This design was run with modified .lib files in place of the original ASAP7 PDK's. Gate delays, capacitances and power were changed (see the excerpt below), so these are not the results of the original ASAP7. The PDK's .lef, .gds and wire RC files are unchanged.

$ cat src/rtl/mux_rr_nxw.sv
`default_nettype none
// ============================================================================
// mux_rr_nxw : N-channel, W-bit registered multiplexer with valid/ready
//              handshakes, manual select or fair round-robin arbitration.
// Revision   : 1.0
// ============================================================================
module mux_rr_nxw #(
    parameter int W  = 4,
    parameter int N  = 8,
    parameter int SW = 3
) (
    input  logic              clk,
    input  logic              rst_n,
    input  logic [N*W-1:0]    din,
    input  logic [N-1:0]      din_valid,
    output logic [N-1:0]      din_ready,
    input  logic              mode,
    input  logic [SW-1:0]     sel,
    output logic [W-1:0]      dout,
    output logic [SW-1:0]     dout_ch,
    output logic              dout_valid,
    input  logic              dout_ready
);

    localparam logic [SW:0]   c_num_ch  = (SW+1)'(N);
    localparam logic [SW-1:0] c_last_ch = SW'(N-1);

    logic [SW-1:0] r_ptr;
    logic [W-1:0]  r_dout;
    logic [SW-1:0] r_dout_ch;
    logic          r_dout_valid;

    logic          w_load_en;
    logic          w_grant_valid;
    logic [SW-1:0] w_grant;
    logic [SW:0]   w_idx;
    logic [W-1:0]  w_data;
    logic          w_xfer;
    logic [SW-1:0] w_ptr_next;

    assign w_load_en = !r_dout_valid || dout_ready;

    always_comb begin
        w_grant_valid = 1'b0;
        w_grant       = '0;
        w_idx         = '0;
        if (mode) begin
            // Scanning from the farthest offset down lets the nearest valid channel win.
            for (int k = N-1; k >= 0; k--) begin
                w_idx = {1'b0, r_ptr} + (SW+1)'(k);
                if (w_idx >= c_num_ch) begin
                    w_idx = w_idx - c_num_ch;
                end
                if (din_valid[w_idx[SW-1:0]]) begin
                    w_grant_valid = 1'b1;
                    w_grant       = w_idx[SW-1:0];
                end
            end
        end else begin
            for (int i = 0; i < N; i++) begin
                if ((sel == SW'(i)) && din_valid[i]) begin
                    w_grant_valid = 1'b1;
                    w_grant       = SW'(i);
                end
            end
        end
    end

    always_comb begin
        w_data = '0;
        for (int i = 0; i < N; i++) begin
            if (w_grant == SW'(i)) begin
                w_data = din[i*W +: W];
            end
        end
    end

    always_comb begin
        din_ready = '0;
        for (int i = 0; i < N; i++) begin
            din_ready[i] = rst_n && w_load_en && w_grant_valid && (w_grant == SW'(i));
        end
    end

    assign w_xfer     = w_load_en && w_grant_valid;
    assign w_ptr_next = (w_grant == c_last_ch) ? '0 : w_grant + 1'b1;

    always_ff @(posedge clk) begin
        if (!rst_n) begin
            r_ptr        <= '0;
            r_dout       <= '0;
            r_dout_ch    <= '0;
            r_dout_valid <= 1'b0;
        end else begin
            if (w_xfer) begin
                r_dout       <= w_data;
                r_dout_ch    <= w_grant;
                r_dout_valid <= 1'b1;
                if (mode) begin
                    r_ptr <= w_ptr_next;
                end
            end else if (dout_ready) begin
                r_dout_valid <= 1'b0;
            end
        end
    end

    assign dout       = r_dout;
    assign dout_ch    = r_dout_ch;
    assign dout_valid = r_dout_valid;

endmodule
`default_nettype wire

$ cat config.mk
export PLATFORM = asap7
export DESIGN_NAME = mux_rr_nxw
export DESIGN_NICKNAME = d
export VERILOG_FILES = /design/src/rtl/mux_rr_nxw.sv
export SDC_FILE = /design/constraint.sdc
export NUM_CORES = 1
export LEC_CHECK = 0
export ABC_AREA = 1
export BC_NLDM_LIB_FILES = /design/modified/asap7sc7p5t_AO_RVT_FF_nldm_211120.lib /design/modified/asap7sc7p5t_INVBUF_RVT_FF_nldm_220122.lib /design/modified/asap7sc7p5t_OA_RVT_FF_nldm_211120.lib /design/modified/asap7sc7p5t_SIMPLE_RVT_FF_nldm_211120.lib /design/modified/asap7sc7p5t_SEQ_RVT_FF_nldm_220123.lib
export BUFFER_PORTS_ARGS = -buffer_cell BUFx2_ASAP7_75t_R
export CORE_AREA = 1 1 9.4 9.6
export CORNER = BC
export CTS_CLUSTER_DIAMETER = 50
export CTS_CLUSTER_SIZE = 20
export DETAILED_ROUTE_END_ITERATION = 10
export DIE_AREA = 0 0 10.4 10.6
export PLACE_DENSITY = 0.73
export SLEW_MARGIN = 20
export SYNTH_ARGS = -nofsm -noshare
export SYNTH_HDL_FRONTEND = slang
export SYNTH_SLANG_ARGS = --single-unit
$ cat constraint.sdc
# times in ps, capacitances in fF
create_clock -name clk -period 830 [get_ports clk]
set_clock_uncertainty 15 [all_clocks]
set_input_delay 166 -clock clk [delete_from_list [all_inputs] [get_ports clk]]
set_output_delay 166 -clock clk [all_outputs]
set_load 10 [all_outputs]
$ cat asap7_excerpts/config.mk
# Excerpt of asap7/config.mk
# The design's config.mk overrides what is set with ?=.
export DONT_USE_CELLS          = *x1p*_ASAP7* *xp*_ASAP7*
export DONT_USE_CELLS          += SDF* ICG*
export PLACE_DENSITY ?= 0.60
export MIN_ROUTING_LAYER       ?= M2
export MIN_CLK_ROUTING_LAYER   ?= M4
export MAX_ROUTING_LAYER       ?= M7
$ cat asap7_excerpts/tech.lef
# Excerpt of asap7/lef/asap7_tech_1x_201209.lef
LAYER M2
  TYPE ROUTING ;
  DIRECTION HORIZONTAL ;
  WIDTH 0.018 ;
  PITCH 0.045 0.036 ;
END M2
LAYER M3
  TYPE ROUTING ;
  DIRECTION VERTICAL ;
  PITCH 0.036 ;
  WIDTH 0.018 ;
END M3
LAYER M4
  TYPE ROUTING ;
  DIRECTION HORIZONTAL ;
  PITCH 0.048 ;
  WIDTH 0.024 ;
END M4
LAYER M5
  TYPE ROUTING ;
  DIRECTION VERTICAL ;
  PITCH 0.048 ;
  WIDTH 0.024 ;
END M5
LAYER M6
  TYPE ROUTING ;
  DIRECTION HORIZONTAL ;
  PITCH 0.064 ;
  WIDTH 0.032 ;
END M6
LAYER M7
  TYPE ROUTING ;
  DIRECTION VERTICAL ;
  PITCH 0.064 ;
  WIDTH 0.032 ;
  TYPE ROUTING ;
  DIRECTION VERTICAL ;
END M7
# Excerpt of asap7/lef/asap7sc7p5t_28_R_1x_220121a.lef
SITE asap7sc7p5t
  CLASS CORE ;
  SIZE 0.054 BY 0.270 ;
END asap7sc7p5t
$ cat asap7_excerpts/setRC.tcl
# Excerpt of asap7/setRC.tcl
# kohm/um and fF/um, for estimates until the routed wires are extracted.
set_layer_rc -layer M2 -resistance 4.62311E-02 -capacitance 1.84542E-01
set_layer_rc -layer M3 -resistance 3.63251E-02 -capacitance 1.53955E-01
set_layer_rc -layer M4 -resistance 2.03083E-02 -capacitance 1.89434E-01
set_layer_rc -layer M5 -resistance 1.93005E-02 -capacitance 1.71593E-01
set_layer_rc -layer M6 -resistance 1.18619E-02 -capacitance 1.76146E-01
set_layer_rc -layer M7 -resistance 1.25311E-02 -capacitance 1.47030E-01
set_wire_rc -signal -resistance 3.23151E-02 -capacitance 1.73323E-01
set_wire_rc -clock -resistance 5.13971E-02 -capacitance 1.44549E-01
$ cat asap7_excerpts/modified/cells.lib
/* modified .lib: these are not the original PDK's values */
/* Excerpt of the modified library that the flow read. It holds, for a selection of cell families,
   the type with the most total area after synthesis of run 1. Some cells of the worst setup path
   after layout of run 1 are included. Some of that path's arcs have their delay table, with only
   the index points near the path's slews and loads. Further tables are examples, with their first
   few index points only. All files have the units and conditions of the first. Other cells,
   attributes and tables are omitted. */
/* /design/modified/asap7sc7p5t_AO_RVT_FF_nldm_211120.lib (modified) */
library (asap7sc7p5t_AO_RVT_FF_nldm_211120) {
  delay_model : table_lookup;
  capacitive_load_unit (1,ff);
  leakage_power_unit : "1pW";
  time_unit : "1ps";
  voltage_unit : "1V";
  nom_voltage : 0.77;
  lu_table_template (delay_template_7x7_x1) {
    variable_1 : input_net_transition;
    variable_2 : total_output_net_capacitance;
  }
  cell (AO21x1_ASAP7_75t_R) {
    area : 0.08748;
    leakage_power () {
      value : 150.908;
    }
    pin (Y) {
      direction : output;
      function : "(A1 * A2) + (B)";
      max_capacitance : 46.08;
      timing () {
        related_pin : "A1";
        timing_sense : positive_unate;
        timing_type : combinational;
        cell_fall (delay_template_7x7_x1) {
          index_1 ("5, 10, 20");
          index_2 ("0.72, 1.44, 2.88");
          values ( \
            "16.8234, 19.4005, 23.8644", \
            "18.5845, 21.1601, 25.6298", \
            "21.9786, 24.5753, 29.0534" \
          );
        }
      }
    }
    pin (A1) {
      direction : input;
      capacitance : 0.446406;
      rise_capacitance : 0.446406;
      fall_capacitance : 0.44035;
    }
    pin (A2) {
      direction : input;
      capacitance : 0.456605;
      rise_capacitance : 0.456605;
      fall_capacitance : 0.456481;
    }
    pin (B) {
      direction : input;
      capacitance : 0.456813;
      rise_capacitance : 0.451309;
      fall_capacitance : 0.456813;
    }
  }
}
/* /design/modified/asap7sc7p5t_INVBUF_RVT_FF_nldm_220122.lib (modified) */
library (asap7sc7p5t_INVBUF_RVT_FF_nldm_211120) {
  lu_table_template (delay_template_7x7_x1) {
    variable_1 : input_net_transition;
    variable_2 : total_output_net_capacitance;
  }
  cell (BUFx2_ASAP7_75t_R) {
    area : 0.0729;
    pin (Y) {
      direction : output;
      function : "A";
      max_capacitance : 92.16;
      timing () {
        related_pin : "A";
        timing_sense : positive_unate;
        timing_type : combinational;
        cell_rise (delay_template_7x7_x1) {
          index_1 ("5, 10");
          index_2 ("1.44, 2.88, 5.76, 11.52");
          values ( \
            "11.9347, 14.0856, 17.8996, 25.1164", \
            "13.3688, 15.5142, 19.3305, 26.546" \
          );
        }
      }
    }
    pin (A) {
      direction : input;
      capacitance : 0.461634;
      rise_capacitance : 0.461634;
      fall_capacitance : 0.461365;
    }
  }
  cell (BUFx6f_ASAP7_75t_R) {
    area : 0.1458;
    leakage_power () {
      value : 461.846;
    }
    pin (Y) {
      direction : output;
      function : "A";
      max_capacitance : 184.32;
    }
    pin (A) {
      direction : input;
      capacitance : 1.06653;
      rise_capacitance : 1.06653;
      fall_capacitance : 1.0637;
    }
  }
  cell (INVx1_ASAP7_75t_R) {
    area : 0.04374;
    leakage_power () {
      value : 46.6412;
    }
    pin (Y) {
      direction : output;
      function : "!A";
      max_capacitance : 46.08;
    }
    pin (A) {
      direction : input;
      capacitance : 0.594833;
      rise_capacitance : 0.5948;
      fall_capacitance : 0.594833;
    }
  }
  cell (INVx2_ASAP7_75t_R) {
    area : 0.05832;
    pin (Y) {
      direction : output;
      function : "!A";
      max_capacitance : 92.16;
      timing () {
        related_pin : "A";
        timing_sense : negative_unate;
        timing_type : combinational;
        cell_fall (delay_template_7x7_x1) {
          index_1 ("10, 20");
          index_2 ("1.44, 2.88, 5.76");
          values ( \
            "5.14179, 7.08424, 10.2641", \
            "6.46561, 9.058, 13.0189" \
          );
        }
      }
    }
    pin (A) {
      direction : input;
      capacitance : 1.14879;
      rise_capacitance : 1.14796;
      fall_capacitance : 1.14879;
    }
  }
}
/* /design/modified/asap7sc7p5t_OA_RVT_FF_nldm_211120.lib (modified) */
library (asap7sc7p5t_OA_RVT_FF_nldm_211120) {
  lu_table_template (delay_template_7x7_x1) {
    variable_1 : input_net_transition;
    variable_2 : total_output_net_capacitance;
  }
  power_lut_template (power_template_7x7_x1) {
    variable_1 : input_transition_time;
    variable_2 : total_output_net_capacitance;
  }
  cell (OAI21x1_ASAP7_75t_R) {
    area : 0.11664;
    leakage_power () {
      value : 123.626;
    }
    pin (Y) {
      direction : output;
      function : "(!A1 * !A2) + (!B)";
      max_capacitance : 46.08;
      timing () {
        related_pin : "A2";
        timing_sense : negative_unate;
        timing_type : combinational;
        cell_fall (delay_template_7x7_x1) {
          index_1 ("5, 10");
          index_2 ("1.44, 2.88");
          values ( \
            "4.95644, 6.84821", \
            "5.60487, 7.50666" \
          );
        }
      }
      internal_power () {
        related_pin : "B";
        when : "(!A1 * A2)";
        rise_power (power_template_7x7_x1) {
          index_1 ("5, 10, 20");
          index_2 ("0.72, 1.44, 2.88");
          values ( \
            "0.573864, 0.58496, 0.600393", \
            "0.56057, 0.567265, 0.581413", \
            "0.560728, 0.56581, 0.571104" \
          );
        }
      }
    }
    pin (A1) {
      direction : input;
      capacitance : 0.991368;
      rise_capacitance : 0.991368;
      fall_capacitance : 0.979936;
    }
    pin (A2) {
      direction : input;
      capacitance : 0.863136;
      rise_capacitance : 0.862088;
      fall_capacitance : 0.863136;
    }
    pin (B) {
      direction : input;
      capacitance : 1.10311;
      rise_capacitance : 1.10262;
      fall_capacitance : 1.10311;
    }
  }
}
/* /design/modified/asap7sc7p5t_SIMPLE_RVT_FF_nldm_211120.lib (modified) */
library (asap7sc7p5t_SIMPLE_RVT_FF_nldm_250407) {
  lu_table_template (delay_template_7x7) {
    variable_1 : input_net_transition;
    variable_2 : total_output_net_capacitance;
  }
  power_lut_template (power_template_7x7) {
    variable_1 : input_transition_time;
    variable_2 : total_output_net_capacitance;
  }
  cell (AND2x2_ASAP7_75t_R) {
    area : 0.08748;
    cell_leakage_power : 136.17;
    leakage_power () {
      value : 136.17;
    }
    pin (Y) {
      direction : output;
      function : "(A * B)";
      max_capacitance : 92.16;
      internal_power () {
        related_pin : "B";
        rise_power (power_template_7x7) {
          index_1 ("5, 10");
          index_2 ("1.44, 2.88");
          values ( \
            "0.56015, 0.578855", \
            "0.55168, 0.56803" \
          );
        }
      }
    }
    pin (A) {
      direction : input;
      capacitance : 0.463732;
      rise_capacitance : 0.463732;
      fall_capacitance : 0.454474;
    }
    pin (B) {
      direction : input;
      capacitance : 0.473149;
      rise_capacitance : 0.472434;
      fall_capacitance : 0.473149;
    }
  }
  cell (AND3x1_ASAP7_75t_R) {
    area : 0.08748;
    pin (Y) {
      direction : output;
      function : "(A * B * C)";
      max_capacitance : 46.08;
      timing () {
        related_pin : "A";
        timing_sense : positive_unate;
        timing_type : combinational;
        cell_rise (delay_template_7x7) {
          index_1 ("40, 80, 160");
          index_2 ("0.72, 1.44, 2.88");
          values ( \
            "15.1189, 16.8291, 19.8009", \
            "18.2613, 19.9892, 22.9296", \
            "22.6609, 24.4955, 27.4945" \
          );
        }
      }
    }
    pin (A) {
      direction : input;
      capacitance : 0.535724;
      rise_capacitance : 0.534986;
      fall_capacitance : 0.535724;
    }
    pin (B) {
      direction : input;
      capacitance : 0.502207;
      rise_capacitance : 0.502207;
      fall_capacitance : 0.493046;
    }
    pin (C) {
      direction : input;
      capacitance : 0.529242;
      rise_capacitance : 0.529242;
      fall_capacitance : 0.519452;
    }
  }
  cell (NAND2x1_ASAP7_75t_R) {
    area : 0.08748;
    cell_leakage_power : 90.5483;
    leakage_power () {
      value : 90.5483;
    }
    pin (Y) {
      direction : output;
      function : "(!A) + (!B)";
      max_capacitance : 46.08;
      internal_power () {
        related_pin : "B";
        rise_power (power_template_7x7) {
          index_1 ("5, 10, 20");
          index_2 ("0.72, 1.44, 2.88");
          values ( \
            "0.191654, 0.20954, 0.225905", \
            "0.1748, 0.190318, 0.208367", \
            "0.168841, 0.178125, 0.190579" \
          );
        }
      }
    }
    pin (A) {
      direction : input;
      capacitance : 0.895553;
      rise_capacitance : 0.895553;
      fall_capacitance : 0.867607;
    }
    pin (B) {
      direction : input;
      capacitance : 0.896856;
      rise_capacitance : 0.89552;
      fall_capacitance : 0.896856;
    }
  }
  cell (NAND2x2_ASAP7_75t_R) {
    area : 0.1458;
    pin (Y) {
      direction : output;
      function : "(!A) + (!B)";
      max_capacitance : 92.16;
      timing () {
        related_pin : "B";
        timing_sense : negative_unate;
        timing_type : combinational;
        cell_rise (delay_template_7x7) {
          index_1 ("5, 10, 20, 40");
          index_2 ("2.88, 5.76, 11.52");
          values ( \
            "6.92284, 10.1951, 16.5376", \
            "8.23436, 11.5222, 17.907", \
            "10.6311, 14.2828, 20.6886", \
            "14.0245, 18.8176, 26.3257" \
          );
        }
      }
    }
    pin (A) {
      direction : input;
      capacitance : 1.74224;
      rise_capacitance : 1.74224;
      fall_capacitance : 1.69004;
    }
    pin (B) {
      direction : input;
      capacitance : 1.84406;
      rise_capacitance : 1.8409;
      fall_capacitance : 1.84406;
    }
  }
  cell (NOR2x1_ASAP7_75t_R) {
    area : 0.08748;
    cell_leakage_power : 49.5427;
    leakage_power () {
      value : 49.5427;
    }
    pin (Y) {
      direction : output;
      function : "(!A * !B)";
      max_capacitance : 46.08;
      timing () {
        related_pin : "B";
        timing_sense : negative_unate;
        timing_type : combinational;
        cell_rise (delay_template_7x7) {
          index_1 ("5, 10, 20");
          index_2 ("11.52, 23.04, 46.08");
          values ( \
            "35.2408, 65.84, 126.977", \
            "36.8843, 67.5027, 128.67", \
            "40.2008, 70.8531, 132.056" \
          );
        }
      }
    }
    pin (A) {
      direction : input;
      capacitance : 0.882446;
      rise_capacitance : 0.852728;
      fall_capacitance : 0.882446;
    }
    pin (B) {
      direction : input;
      capacitance : 0.894394;
      rise_capacitance : 0.894394;
      fall_capacitance : 0.892806;
    }
  }
  cell (OR4x1_ASAP7_75t_R) {
    area : 0.10206;
    cell_leakage_power : 105.167;
    leakage_power () {
      value : 105.167;
    }
    pin (Y) {
      direction : output;
      function : "(A) + (B) + (C) + (D)";
      max_capacitance : 46.08;
      timing () {
        related_pin : "A";
        timing_sense : positive_unate;
        timing_type : combinational;
        cell_rise (delay_template_7x7) {
          index_1 ("5, 10, 20");
          index_2 ("0.72, 1.44, 2.88");
          values ( \
            "9.96841, 12.0266, 15.8866", \
            "11.3927, 13.4534, 17.3247", \
            "13.3561, 15.4579, 19.3621" \
          );
        }
      }
    }
    pin (A) {
      direction : input;
      capacitance : 0.663499;
      rise_capacitance : 0.663499;
      fall_capacitance : 0.661934;
    }
    pin (B) {
      direction : input;
      capacitance : 0.619781;
      rise_capacitance : 0.608165;
      fall_capacitance : 0.619781;
    }
    pin (C) {
      direction : input;
      capacitance : 0.618457;
      rise_capacitance : 0.605663;
      fall_capacitance : 0.618457;
    }
    pin (D) {
      direction : input;
      capacitance : 0.636747;
      rise_capacitance : 0.622837;
      fall_capacitance : 0.636747;
    }
  }
  cell (XOR2x2_ASAP7_75t_R) {
    area : 0.16038;
    cell_leakage_power : 228.694;
    leakage_power () {
      value : 228.694;
    }
    pin (Y) {
      direction : output;
      function : "(A * !B) + (!A * B)";
      max_capacitance : 92.16;
      timing () {
        related_pin : "A";
        timing_sense : non_unate;
        timing_type : combinational;
        cell_rise (delay_template_7x7) {
          index_1 ("5, 10, 20");
          index_2 ("1.44, 2.88, 5.76");
          values ( \
            "15.2561, 16.9635, 19.87", \
            "16.2252, 17.9353, 20.8413", \
            "17.9106, 19.6221, 22.5299" \
          );
        }
      }
    }
    pin (A) {
      direction : input;
      capacitance : 0.926118;
      rise_capacitance : 0.854409;
      fall_capacitance : 0.926118;
    }
    pin (B) {
      direction : input;
      capacitance : 1.00602;
      rise_capacitance : 1.00602;
      fall_capacitance : 0.999936;
    }
  }
}
/* /design/modified/asap7sc7p5t_SEQ_RVT_FF_nldm_220123.lib (modified) */
library (asap7sc7p5t_SEQ_RVT_FF_nldm_220123) {
  lu_table_template (delay_template_7x7) {
    variable_1 : input_net_transition;
    variable_2 : total_output_net_capacitance;
  }
  cell (DFFHQNx1_ASAP7_75t_R) {
    area : 0.2916;
    leakage_power () {
      value : 266.735;
    }
    pin (QN) {
      direction : output;
      function : "IQN";
      max_capacitance : 46.08;
      timing () {
        related_pin : "CLK";
        timing_sense : non_unate;
        timing_type : rising_edge;
        cell_rise (delay_template_7x7) {
          index_1 ("5, 10, 20");
          index_2 ("0.72, 1.44");
          values ( \
            "38.8181, 42.6491", \
            "40.627, 44.4122", \
            "43.5755, 47.4087" \
          );
        }
      }
    }
    pin (CLK) {
      direction : input;
      capacitance : 0.396728;
      rise_capacitance : 0.393261;
      fall_capacitance : 0.396728;
    }
    pin (D) {
      direction : input;
      capacitance : 0.472226;
      rise_capacitance : 0.472226;
      fall_capacitance : 0.470635;
    }
    ff (IQN,IQNN) {
      clocked_on : "CLK";
      next_state : "!D";
    }
  }
}
The following results are with the modified .lib, not the original.
Word-level counts from Yosys, hierarchy flattened
Cells that the tools add are included.
{"block": "totals", "reg_bits": 11, "in_bits": 47, "wordCells": 151}
{"block": "classes", "n_reduce_logical": 25, "n_mux": 76, "order_cmp": 16, "n_addsub": 16, "eq_ne": 14}
{"op": "3-bit 2-to-1 mux", "n": 32}
{"op": "3-bit by 4-bit less-than comparator with 1-bit output, second input constant", "n": 8}
{"op": "4-bit 2-to-1 mux", "n": 8}
{"op": "4-bit greater-or-equal comparator, second input constant", "n": 7}
{"op": "1-bit 2-to-1 mux", "n": 28}
{"op": "1-bit binary-select mux with 3-bit select", "n": 8}
{"op": "3-bit equality test, second input constant", "n": 8}
{"op": "3-bit by 1-bit subtractor with 3-bit output, second input constant", "n": 8}
{"op": "1-bit logical AND", "n": 19}
{"op": "3-bit by 3-bit adder with 4-bit output, second input constant", "n": 4}
{"op": "3-bit by 2-bit equality test with 1-bit output, second input constant", "n": 4}
{"op": "3-bit by 2-bit adder with 4-bit output, second input constant", "n": 2}
{"op": "3-bit by 1-bit equality test with 1-bit output, second input constant", "n": 2}
{"op": "3-bit zero test", "n": 2}
{"op": "3-bit by 1-bit adder with 4-bit output, second input constant", "n": 1}
{"op": "3-bit by 4-bit greater-or-equal comparator with 1-bit output, second input constant", "n": 1}
{"op": "3-bit by 1-bit adder with 3-bit output, second input constant", "n": 1}
{"op": "2-bit AND reduction", "n": 1}
{"op": "2-bit nonzero test", "n": 1}
{"op": "1-bit zero test", "n": 1}
{"op": "1-bit logical OR", "n": 1}

Longest topological paths before layout
Gate-level depths: netlist of run 1.
{"block": "logic_depth", "word_depth": 24, "depth_mapped": 20, "depth_no_buf": 19}

Worst setup path before layout of run 1
Ideal clock, no wire load.
{"block": "synth_timing", "path_type": "input -> output", "from": "input port din_valid[3]", "to": "output port din_ready[0]", "arrival_ps": 314.6, "path_stages": 11, "setup_slack_ps": 334.4, "cell_sequence": "AND2x2 > OAI21x1 > AO21x1 > NAND2x2 > INVx2 > AND5x1 > AO21x1 > NOR2x1 > BUFx6f > BUFx6f > AND3x1"}
{"block": "synth_via", "elab_chain_cells": 13, "word_cells_on_any_way": 48}
{"item": "start, declared", "line": "15", "source": "input logic [N-1:0] din_valid,"}
{"item": "1-bit binary-select mux with 3-bit select", "line": "54", "source": "if (din_valid[w_idx[SW-1:0]]) begin"}
{"item": "1-bit 2-to-1 mux (not written as such)", "line": "54"}
{"item": "3-bit 2-to-1 mux or 1-bit 2-to-1 mux (tied branches) (8 in a row)", "line": "54"}
{"item": "3-bit 2-to-1 mux or 1-bit 2-to-1 mux (tied branches)", "line": "47", "source": "if (mode) begin"}
{"item": "3-bit zero test or 1-bit logical AND (tied branches)", "line": "81", "source": "din_ready[i] = rst_n && w_load_en && w_grant_valid && (w_grant == SW'(i));"}
{"item": "1-bit logical AND (*)", "line": "81"}
{"item": "end, declared", "line": "16", "source": "output logic [N-1:0] din_ready,"}
Every way passes the cells marked *; elsewhere a longest branch is shown, timed or not. The select of a mux whose other input is x is not followed.

Final worst setup path of run 1
Ends and elaborated chain as after synthesis.

Cells and area after synthesis of run 1, for the excerpt's cell types
{"cell": "OAI21x1", "n": 51, "total_area_um2": 5.949}
{"cell": "AND2x2", "n": 37, "total_area_um2": 3.237}
{"cell": "NAND2x1", "n": 37, "total_area_um2": 3.237}
{"cell": "DFFHQNx1", "n": 11, "total_area_um2": 3.208}
{"cell": "AND3x1", "n": 21, "total_area_um2": 1.837}
{"cell": "INVx1", "n": 39, "total_area_um2": 1.706}
{"cell": "AO21x1", "n": 12, "total_area_um2": 1.050}
{"cell": "XOR2x2", "n": 5, "total_area_um2": 0.802}
{"cell": "BUFx6f", "n": 5, "total_area_um2": 0.729}
{"cell": "INVx2", "n": 12, "total_area_um2": 0.700}
{"cell": "NOR2x1", "n": 4, "total_area_um2": 0.350}
{"cell": "OR4x1", "n": 2, "total_area_um2": 0.204}
{"cell": "BUFx2", "n": 2, "total_area_um2": 0.146}
{"cell": "NAND2x2", "n": 1, "total_area_um2": 0.146}
{"cell": "types not in the excerpt (21)", "n": 58, "total_area_um2": 7.392}
{"cell": "total", "n": 297, "total_area_um2": 30.691}

Slew, load and delay along the final worst setup path of run 1
With extracted wires. A load is pins plus wire; the timer also models wire resistance, so a delay can differ from the table's value at that load.
{"block": "layout_path_start", "path_type": "input -> output", "input_arrival_ps": 166.0}
{"cell": "BUFx2", "pins": "A to Y", "edges": "rise to rise", "wire_delay_in_ps": 0.0, "input_transition_ps": 0.2, "load_fF": 2.19, "arc_delay_ps": 11.6, "t_out_ps": 177.7}
{"cell": "AND2x2", "pins": "B to Y", "edges": "rise to rise", "wire_delay_in_ps": 0.1, "input_transition_ps": 9.1, "load_fF": 1.85, "arc_delay_ps": 10.7, "t_out_ps": 188.4}
{"cell": "OAI21x1", "pins": "A2 to Y", "edges": "rise to fall", "wire_delay_in_ps": 0.1, "input_transition_ps": 6.7, "load_fF": 1.74, "arc_delay_ps": 5.5, "t_out_ps": 194.1}
{"cell": "AO21x1", "pins": "A1 to Y", "edges": "fall to fall", "wire_delay_in_ps": 0.1, "input_transition_ps": 17.6, "load_fF": 2.42, "arc_delay_ps": 26.7, "t_out_ps": 220.9}
{"cell": "NAND2x2", "pins": "B to Y", "edges": "fall to rise", "wire_delay_in_ps": 0.2, "input_transition_ps": 18.6, "load_fF": 3.32, "arc_delay_ps": 10.8, "t_out_ps": 231.8}
{"cell": "INVx2", "pins": "A to Y", "edges": "rise to fall", "wire_delay_in_ps": 0.2, "input_transition_ps": 13.2, "load_fF": 2.33, "arc_delay_ps": 6.8, "t_out_ps": 238.8}
{"cell": "AND5x1", "pins": "D to Y", "edges": "fall to fall", "wire_delay_in_ps": 0.2, "input_transition_ps": 8.6, "load_fF": 0.63, "arc_delay_ps": 11.3, "t_out_ps": 250.3}
{"cell": "AO21x1", "pins": "A1 to Y", "edges": "fall to fall", "wire_delay_in_ps": 0.1, "input_transition_ps": 4.1, "load_fF": 0.99, "arc_delay_ps": 17.5, "t_out_ps": 267.8}
{"cell": "NOR2x1", "pins": "B to Y", "edges": "fall to rise", "wire_delay_in_ps": 0.1, "input_transition_ps": 10.2, "load_fF": 15.53, "arc_delay_ps": 45.5, "t_out_ps": 313.4}
{"cell": "AND3x1", "pins": "A to Y", "edges": "rise to rise", "wire_delay_in_ps": 4.8, "input_transition_ps": 103.1, "load_fF": 0.69, "arc_delay_ps": 19.4, "t_out_ps": 337.6}
{"cell": "BUFx2", "pins": "A to Y", "edges": "rise to rise", "wire_delay_in_ps": 0.1, "input_transition_ps": 6.8, "load_fF": 10.23, "arc_delay_ps": 23.5, "t_out_ps": 361.2}
{"block": "layout_path_end", "arrival_ps": 362.0, "t_required_ps": 649.0, "setup_slack_ps": 287.0}

The following results are with the modified .lib, not the original.
==> results.yml, run 1 <==
placed_design:
  dp.final_hpwl_microns: 554
  gp_congestion: 0.596
  port_buffers: 62
  dp_slack_ps: 290
  placed_area_sq_um: 35.7
yosys:
  synth_area_sq_um: 30.7
  yosys_warnings: 1
  async_flop_share_pct: 0
  synth_top_flop_cell: "DFFHQNx1"
  synth_seq_area_share_pct: 10.5
  synth_nets: 344
  synth_area_per_cell_sq_um: 0.103
  syn_inst: 297
  synth_cell_types: 35
  ys_seq_elements: 11
drt:
  routed_via_density: 6.18
  drt-pass1-iter-count: 3
  drtIter0Drc: 28
  drt_wl_total_microns: 622
  ant_nets: 0
  wl_per_cell_microns: 1.50
  num_vias: 2564
  drc: 0
timing:
  setup-violations-final: 0
  max_freq_mhz: 1840
  slew_violations: 0
  setup_tns_ps: 0
  holdWs_ps: 34.3
  fin_crit_ps: 543
  rsz0062_at_grt: "no"
  period_share_pct: 65.4
  max_slew.worst_pin.slew_ps: 120
  finalHoldViolCount: 0
  relSlewSlack_pct: 62.6
  worst_slack_ps: 287
clock_tree:
  cts_tree: "built"
  clkTransAtPathRegs_ps: 12
  worstSkewPairLatency_ps: 25
  clkSinkCount: 11
  cts-htree-levels: 1
  cts_buffers: 3
  cts.repair.resized: 0
  cts-root-buf: "BUFx2"
  clk_path_buf_depth: 2
  post-cts-setup-buffers: 0
  cts_hold_buf: 0
hold_path:
  worstHoldPathCells: 3
  hold_path_end: "dout_ch[0]"
  hp-start: "dout_ch[0]"
  min_path_type: "reg2reg"
setup_path:
  r2r-start: "r_ptr[0]"
  cpMaxStageDelayCell: "NOR2x1"
  crit_fanout: 20
  r2r-end: "dout[2]"
  required_ps: 649
  critical_path_class: "in2out"
  cp-end-kind: "output pin"
  r2r_slack_ps: 488
  cp-start-kind: "input port"
  reg2reg_depth: 14
  max_stage_delay_ps: 45
  crit_chain: "BUFx2, AND2x2, OAI21x1, AO21x1, NAND2x2, INVx2, AND5x1, AO21x1, NOR2x1, AND3x1, BUFx2"
  arrival_ps: 362
pwr:
  ir_drop_mv: 0.934
  total_leakage_power_nw: 37.3
  p_per_area_nw_per_um2: 5330
global_route:
  grt_pass1_vias: 2474
  grt_max_degree: 21
  grt_pass1_wl_microns: 1030
  grt_util_all_layers_pct: 6.99
  overflow: 0
cells_and_area:
  antenna_cells: 0
  stdcell_area_sq_um: 36.0
  final_nets: 401
  final_common_cell: "BUFx2"
  final_cell_mix: "BUFx2 (66), OAI21x1 (51), INVx1 (39)"
  syn2layout_area_growth_pct: 17.2
  drive_above_1_share_pct: 45.0
die:
  core_area_sq_um: 70.1
  initial_core_util_pct: 43.8
  std_cell_rows: 31
  die_area_sq_um: 110
  fp.dieH_microns: 10.6
  die_w_microns: 10.4
  io_pins: 63
run_status:
  status: "finished clean"
flow_run:
  drv_cap: 0
-- power breakdown --
part            total, W  internal, W  leakage, nW  switching, W
Sequential     0.0000255    0.0000215         3.13    0.00000394
Clock          0.0000122   0.00000677        0.308    0.00000547
Combinational   0.000154    0.0000737         33.8     0.0000803
Total           0.000192     0.000102         37.3     0.0000897
-- how the worst max path moves through the flow --
stage	cells past startpoint	endpoint	from
detailed placement	11	din_ready[7]	din_valid[3]
CTS	11	din_ready[0]	din_valid[3]
global route	11	din_ready[5]	din_valid[3]
floorplan	11	din_ready[0]	din_valid[3]
finish	11	din_ready[0]	din_valid[3]
global placement	11	din_ready[3]	din_valid[7]
-- per-stage QoR --
stage	power, W	utilization [%]	cells
floorplan	0.000164	-	297
global placement	0.000179	50.9	411
detailed placement	0.000180	50.9	411
CTS	0.000192	51.4	415
global route	0.000199	51.4	415
finish	0.000192	51.4	415
-- critical path: cells and delay by family --
family | cells | cell delay (ps)
simple gates | 5 | 98
compound gates | 3 | 50
buf+inv | 3 | 42
-- layout make-up --
class / instances / area [sq um]
timing repair buffer: 62 / 4.52
clock buffer: 4 / 0.292
tap: 62 / 1.81
sequential: 11 / 3.21
multi-input combinational: 223 / 23.6
inverter: 53 / 2.57
fill: 416 / 34.1
-- state kept, by name, indices dropped and copies added, names as in the netlist --
name / cells
r_ptr: 3
dout: 4
dout_valid: 1
dout_ch: 3
-- synthesized netlist by cell type, types with 2 or more instances --
cell | instances | area [sq um]
AND2x2 | 37 | 3.24
AND2x4 | 13 | 1.90
AND3x1 | 21 | 1.84
AND4x1 | 8 | 0.816
AND4x2 | 2 | 0.233
AO21x1 | 12 | 1.05
BUFx2 | 2 | 0.146
BUFx6f | 5 | 0.729
DFFHQNx1 | 11 | 3.21
INVx1 | 39 | 1.71
INVx2 | 12 | 0.700
NAND2x1 | 37 | 3.24
NAND3x1 | 5 | 0.802
NOR2x1 | 4 | 0.350
OA211x2 | 3 | 0.350
OA21x2 | 11 | 1.12
OAI21x1 | 51 | 5.95
OR4x1 | 2 | 0.204
XNOR2x2 | 2 | 0.321
XOR2x2 | 5 | 0.802
-- cell families after synthesis --
logic type / after synthesis / share of synthesized area, %
compound gates: 81 / 29.6
simple gates: 135 / 43.6
flops: 11 / 10.5
buf+inv: 63 / 12.7
xor+xnor: 7 / 3.66
-- routing by layer --
layer  vias to the layer above  wire length [microns]  GRT usage [%]
M5                           0                     34           2.77
M2                        1301                    243           15.3
M7                           -                      0              0
M3                         146                    284           13.7
M4                          37                     59           2.29
M1                        1080                      -              -
M6                           0                      0              0
(Power assumes the default switching activity.)
==> inputs of run 2 (changes only) <==
--- a/config.mk
+++ b/config.mk
@@ -14,7 +14,7 @@
 export CTS_CLUSTER_SIZE = 20
 export DETAILED_ROUTE_END_ITERATION = 10
 export DIE_AREA = 0 0 10.4 10.6
-export PLACE_DENSITY = 0.73
+export PLACE_DENSITY = 0.76
 export SLEW_MARGIN = 20
 export SYNTH_ARGS = -nofsm -noshare
 export SYNTH_HDL_FRONTEND = slang
==> constraint.sdc (replaced) <==
# times in ps, capacitances in fF
create_clock -name clk -period 450 [get_ports clk]
set_clock_uncertainty 15 [all_clocks]
set_input_delay 90 -clock clk [delete_from_list [all_inputs] [get_ports clk]]
set_output_delay 90 -clock clk [all_outputs]
set_load 10 [all_outputs]
The following results are with the modified .lib, not the original.
==> run 2 against run 1 <==
  * Setup slack worse by 230 ps
  * Utilization is 0.25 points higher
  * Highest routed layer unchanged
  * Clock power rose by 84%
==> results.yml, run 2 (synthesized netlist as in run 1, its figures left out) <==
setup_path:
  required_ps: 345
  crit_fanout: 12
  arrival_ps: 290
  cp-end-kind: "output pin"
  cp-start-kind: "register"
  critical_path_class: "reg2out"
flow_run:
  drv_cap: 0
timing:
  slew_violations: 0
  finalHoldViolCount: 0
  relSlewSlack_pct: 67.3
  period_share_pct: 87.9
  worst_slack_ps: 54.7
  setup_tns_ps: 0
  rsz0062_at_grt: "no"
  max_slew.worst_pin.slew_ps: 105
  max_freq_mhz: 2530
  setup-violations-final: 0
  fin_crit_ps: 395
pwr:
  p_per_area_nw_per_um2: 9790
  total_leakage_power_nw: 37.6
  sw_frac_of_total_pct: 46.8
  p_comb_share_pct: 80.7
  p_clk_share_pct: 6.3
  pwr-share-seq_pct: 13.0
  intPower_w: 0.000188
  ir_drop_mv: 1.83
  p_sw_w: 0.000166
cells_and_area:
  finalNonFillerCells: 417
  largest_reg_flops: 4
  finalCoreUtilization_pct: 51.6
  drive_above_1_share_pct: 45.4
  stdcell_area_sq_um: 36.2
  final_common_cell: "BUFx2"
  syn2layout_area_growth_pct: 17.8
  fill_cells: 408
  final_nets: 403
  antenna_cells: 0
  final_cell_mix: "BUFx2 (66), OAI21x1 (51), INVx1 (39)"
die:
  fp.dieH_microns: 10.6
  core_area_sq_um: 70.1
  die_w_microns: 10.4
  std_cell_rows: 31
  io_pins: 63
  initial_core_util_pct: 43.8
  die_area_sq_um: 110
drt:
  wl_m3_microns: 319
  wl_per_cell_microns: 1.59
  routed_via_density: 6.19
  drc: 0
  wl_m2_microns: 247
  ant_nets: 0
  m4_length_microns: 42
  num_vias: 2581
  drt_wl_total_microns: 661
  drtIter0Drc: 26
  drt-pass1-iter-count: 3
global_route:
  grt_util_all_layers_pct: 7.57
  grt_max_degree: 20
  grt_pass1_vias: 2581
  overflow: 0
  grt_pass1_wl_microns: 1100
clock_tree:
  worstSkewPairLatency_ps: 25
  clkSinkCount: 11
  cts.repair.resized: 0
  cts-htree-levels: 1
  cts_buffers: 3
  cts_hold_buf: 0
  post-cts-setup-buffers: 0
  clk_path_buf_depth: 2
  cts_tree: "built"
  clkTransAtPathRegs_ps: 12
  cts-root-buf: "BUFx2"
placed_design:
  dp.final_hpwl_microns: 582
  placed_area_sq_um: 35.9
  dp_slack_ps: 83.7
  gp_congestion: 0.574
  placed_cells: 413
  port_buffers: 62
run_status:
  status: "finished clean"
hold_path:
  min_path_type: "reg2reg"
run 2: cell count changes in the layout (fill, tap and decap cells not counted), sizes merged:
| cell | change |
|---|---|
| BUF | +2 |
run 2: per-stage QoR:
stage / total power (W) / hold slack, ps
6_report: 0.000354 / 34.6
5_1_grt: 0.000369 / 36.0
4_1_cts: 0.000355 / 35.0
3_5_place_dp: 0.000332 / 34.4
3_3_place_gp: 0.000331 / 34.0
2_1_floorplan: 0.000303 / 35.1
run 2: worst paths after layout:
path                            startpoint            to  slack, ps  depth (start not counted)
worst max-delay path              r_ptr[1]  din_ready[4]         55                         13
worst min-delay path            dout_ch[1]    dout_ch[1]         35                          3
worst max register to register    r_ptr[1]       dout[2]        137                         12
worst min register to register  dout_ch[1]    dout_ch[1]         35                          3
run 2: area by class of cell:
cell class	count	area, sq um	share of cell area, %
multi-input combinational	223	23.6	65.2
timing repair buffer	64	4.69	13.0
tap	62	1.81	5.00
sequential	11	3.21	8.87
clock buffer	4	0.292	0.806
inverter	53	2.57	7.10
run 2: critical path, cell delays in order (launching register included):
cell and delay [ps]:
DFFHQNx1 85, NOR2x1 25, XOR2x2 20, OAI21x1 8
AND2x4 11, NAND2x1 6, OAI21x1 4, AND2x2 9
OAI21x1 6, AOI21x1 9, OAI21x1 17, AND3x1 23
AND3x1 12, BUFx2 23
run 2: power by group through the flow:
| stage | logic (W) | registers (W) | clock network, W |
|---|---|---|---|
| final | 0.000286 | 0.0000461 | 0.0000224 |
| after global placement | 0.000284 | 0.0000468 | 0 |
| after CTS | 0.000286 | 0.0000460 | 0.0000226 |
| after global routing | 0.000298 | 0.0000464 | 0.0000239 |
| after detailed placement | 0.000285 | 0.0000468 | 0 |
| after floorplan | 0.000261 | 0.0000427 | 0 |
run 2: metal layers:
layer | vias to the layer above | part of all wire [%] | track usage, %
M5 | 0 | 7.7 | 3.81
M1 | 1084 | - | -
M4 | 47 | 6.4 | 1.34
M7 | - | 0 | 0
M3 | 122 | 48 | 15.4
M2 | 1328 | 37 | 16.2
M6 | 0 | 0 | 0
==> inputs of run 3 (changes only) <==
--- a/config.mk
+++ b/config.mk
@@ -8,13 +8,14 @@
 export ABC_AREA = 1
 export BC_NLDM_LIB_FILES = /design/modified/asap7sc7p5t_AO_RVT_FF_nldm_211120.lib /design/modified/asap7sc7p5t_INVBUF_RVT_FF_nldm_220122.lib /design/modified/asap7sc7p5t_OA_RVT_FF_nldm_211120.lib /design/modified/asap7sc7p5t_SIMPLE_RVT_FF_nldm_211120.lib /design/modified/asap7sc7p5t_SEQ_RVT_FF_nldm_220123.lib
 export BUFFER_PORTS_ARGS = -buffer_cell BUFx2_ASAP7_75t_R
-export CORE_AREA = 1 1 9.4 9.6
+export CORE_AREA = 1 1 10.5 10.7
 export CORNER = BC
 export CTS_CLUSTER_DIAMETER = 50
 export CTS_CLUSTER_SIZE = 20
 export DETAILED_ROUTE_END_ITERATION = 10
-export DIE_AREA = 0 0 10.4 10.6
-export PLACE_DENSITY = 0.76
+export DIE_AREA = 0 0 11.5 11.7
+export MAX_ROUTING_LAYER = M5
+export PLACE_DENSITY = 0.63
 export SLEW_MARGIN = 20
 export SYNTH_ARGS = -nofsm -noshare
 export SYNTH_HDL_FRONTEND = slang
The following results are with the modified .lib, not the original.
==> run 3 against run 2 <==
  * Clock power fell by 2%
  * Sequential power fell by 1%
  * Design area rose by 0.65%
  * Sequential share of layout area fell by 0.057 points
  * Total power rose by 0.18%
  * Via count fell by 2.6%
  * Global-route usage rose by 0.22 points
  * Wire length fell by 0.15%
  * Sequential cell count did not move
==> results.yml, run 3 (synthesized netlist as in run 1, its figures left out) <==
setup_path:
  reg2reg_depth: 14
  required_ps: 345
  cp-start-kind: "register"
  cp-end-kind: "output pin"
  r2r_slack_ps: 134
  max_stage_delay_ps: 81
  r2r-start: "r_ptr[1]"
  crit_chain: "INVx2, OAI21x1, AO21x2, NAND2x2, INVx2, AND5x1, AO21x1, NOR2x1, AND3x1, BUFx2"
  crit_fanout: 13
  critical-path-top-delay-family: "flip-flops"
  r2r-end: "dout[1]"
  critical_path_class: "reg2out"
  critical_path_buf_inv_count: 3
  arrival_ps: 294
  cpMostUsedCell: "INVx2"
  cpMaxStageDelayCell: "DFFHQNx1"
timing:
  max_freq_mhz: 2510
  period_share_pct: 88.6
  rsz0062_at_grt: "no"
  slew_violations: 0
  fin_crit_ps: 399
  setup_tns_ps: 0
  finalHoldViolCount: 0
  holdWs_ps: 34.5
  max_slew.worst_pin.slew_ps: 102
  relSlewSlack_pct: 68.1
  setup-violations-final: 0
hold_path:
  hold_path_end: "dout_ch[2]"
  min_path_type: "reg2reg"
  hp-start: "dout_ch[2]"
  worstHoldPathCells: 3
run_status:
  status: "finished clean"
pwr:
  p_per_area_nw_per_um2: 9740
  ir_drop_mv: 1.53
  total_leakage_power_nw: 37.6
cells_and_area:
  largest_reg_flops: 4
  drive_above_1_share_pct: 45.4
  final_cell_mix: "BUFx2 (66), OAI21x1 (51), INVx1 (39)"
  fill_cells: 505
  stdcell_area_sq_um: 36.4
  final_nets: 403
  antenna_cells: 0
  final_common_cell: "BUFx2"
  syn2layout_area_growth_pct: 18.6
  finalNonFillerCells: 425
drt:
  drt-pass1-iter-count: 3
  wl_per_cell_microns: 1.55
  drtIter0Drc: 19
  drc: 0
  drt_wl_total_microns: 660
  routed_via_density: 5.92
  ant_nets: 0
  num_vias: 2515
clock_tree:
  cts.repair.resized: 0
  post-cts-setup-buffers: 0
  cts-root-buf: "BUFx2"
  cts_buffers: 3
  cts-htree-levels: 1
  clkTransAtPathRegs_ps: 12
  clkSinkCount: 11
  cts_hold_buf: 0
  clk_path_buf_depth: 2
  worstSkewPairLatency_ps: 25
  cts_tree: "built"
die:
  io_pins: 63
  std_cell_rows: 35
  fp.dieH_microns: 11.7
  core_area_sq_um: 89.3
  die_area_sq_um: 135
  die_w_microns: 11.5
  initial_core_util_pct: 34.4
placed_design:
  dp.final_hpwl_microns: 584
  placed_area_sq_um: 36.1
  gp_congestion: 0.590
  placed_cells: 421
  port_buffers: 62
global_route:
  grt_max_degree: 20
  grt_pass1_vias: 2485
  grt_util_all_layers_pct: 7.79
  overflow: 0
  grt_pass1_wl_microns: 1080
flow_run:
  drv_cap: 0
==> run 3: report_power, final <==
part | internal, W | switching, W | total (W)
Clock | 0.0000125 | 0.00000953 | 0.0000220
Sequential | 0.0000397 | 0.00000584 | 0.0000456
Combinational | 0.000136 | 0.000151 | 0.000287
==> run 3: metal layers <==
layer	track usage [%]	share of wire [%]	wire length, microns	vias to the layer above
M7	-	0	0	-
M6	-	0	0	0
M5	3.07	7.9	52	0
M4	0.823	4.4	29	45
M3	11.9	46	302	111
M2	13.3	42	275	1275
M1	-	-	-	1084
==> run 3: how the worst max path moves through the flow <==
| stage | slack [ps] | cells after the start | start | end |
|---|---|---|---|---|
| after floorplan | 106 | 11 | din_valid[3] | din_ready[0] |
| after global placement | 82 | 11 | din_valid[7] | din_ready[3] |
| after detailed placement | 80 | 11 | din_valid[7] | din_ready[4] |
| after CTS | 51 | 10 | r_ptr[1] | din_ready[4] |
| after global routing | 38 | 10 | r_ptr[1] | din_ready[4] |
| final | 51 | 10 | r_ptr[1] | din_ready[4] |
==> run 3: area by class of cell <==
class	count	area, sq um	share of cell area [%]
Multi-Input combinational cell	223	23.6	64.8
Inverter	53	2.57	7.05
Clock buffer	4	0.292	0.801
Timing Repair Buffer	64	4.69	12.9
Tap cell	70	2.04	5.61
Sequential cell	11	3.21	8.81
==> run 3: worst min-delay path, delay by kind of cell (launching register included) <==
| family | cells | cell delay (ps) |
|---|---|---|
| flops | 1 | 39 |
| buf+inv | 1 | 7 |
| compound gates | 2 | 17 |
==> run 3: through the flow <==
step	worst slack, ps	util (%)	power (W)
global route	37.8	40.8	0.000369
floorplan	106	-	0.000303
detailed placement	79.6	40.4	0.000334
finish	51.2	40.8	0.000355
CTS	51.2	40.8	0.000356
global placement	81.8	40.4	0.000333
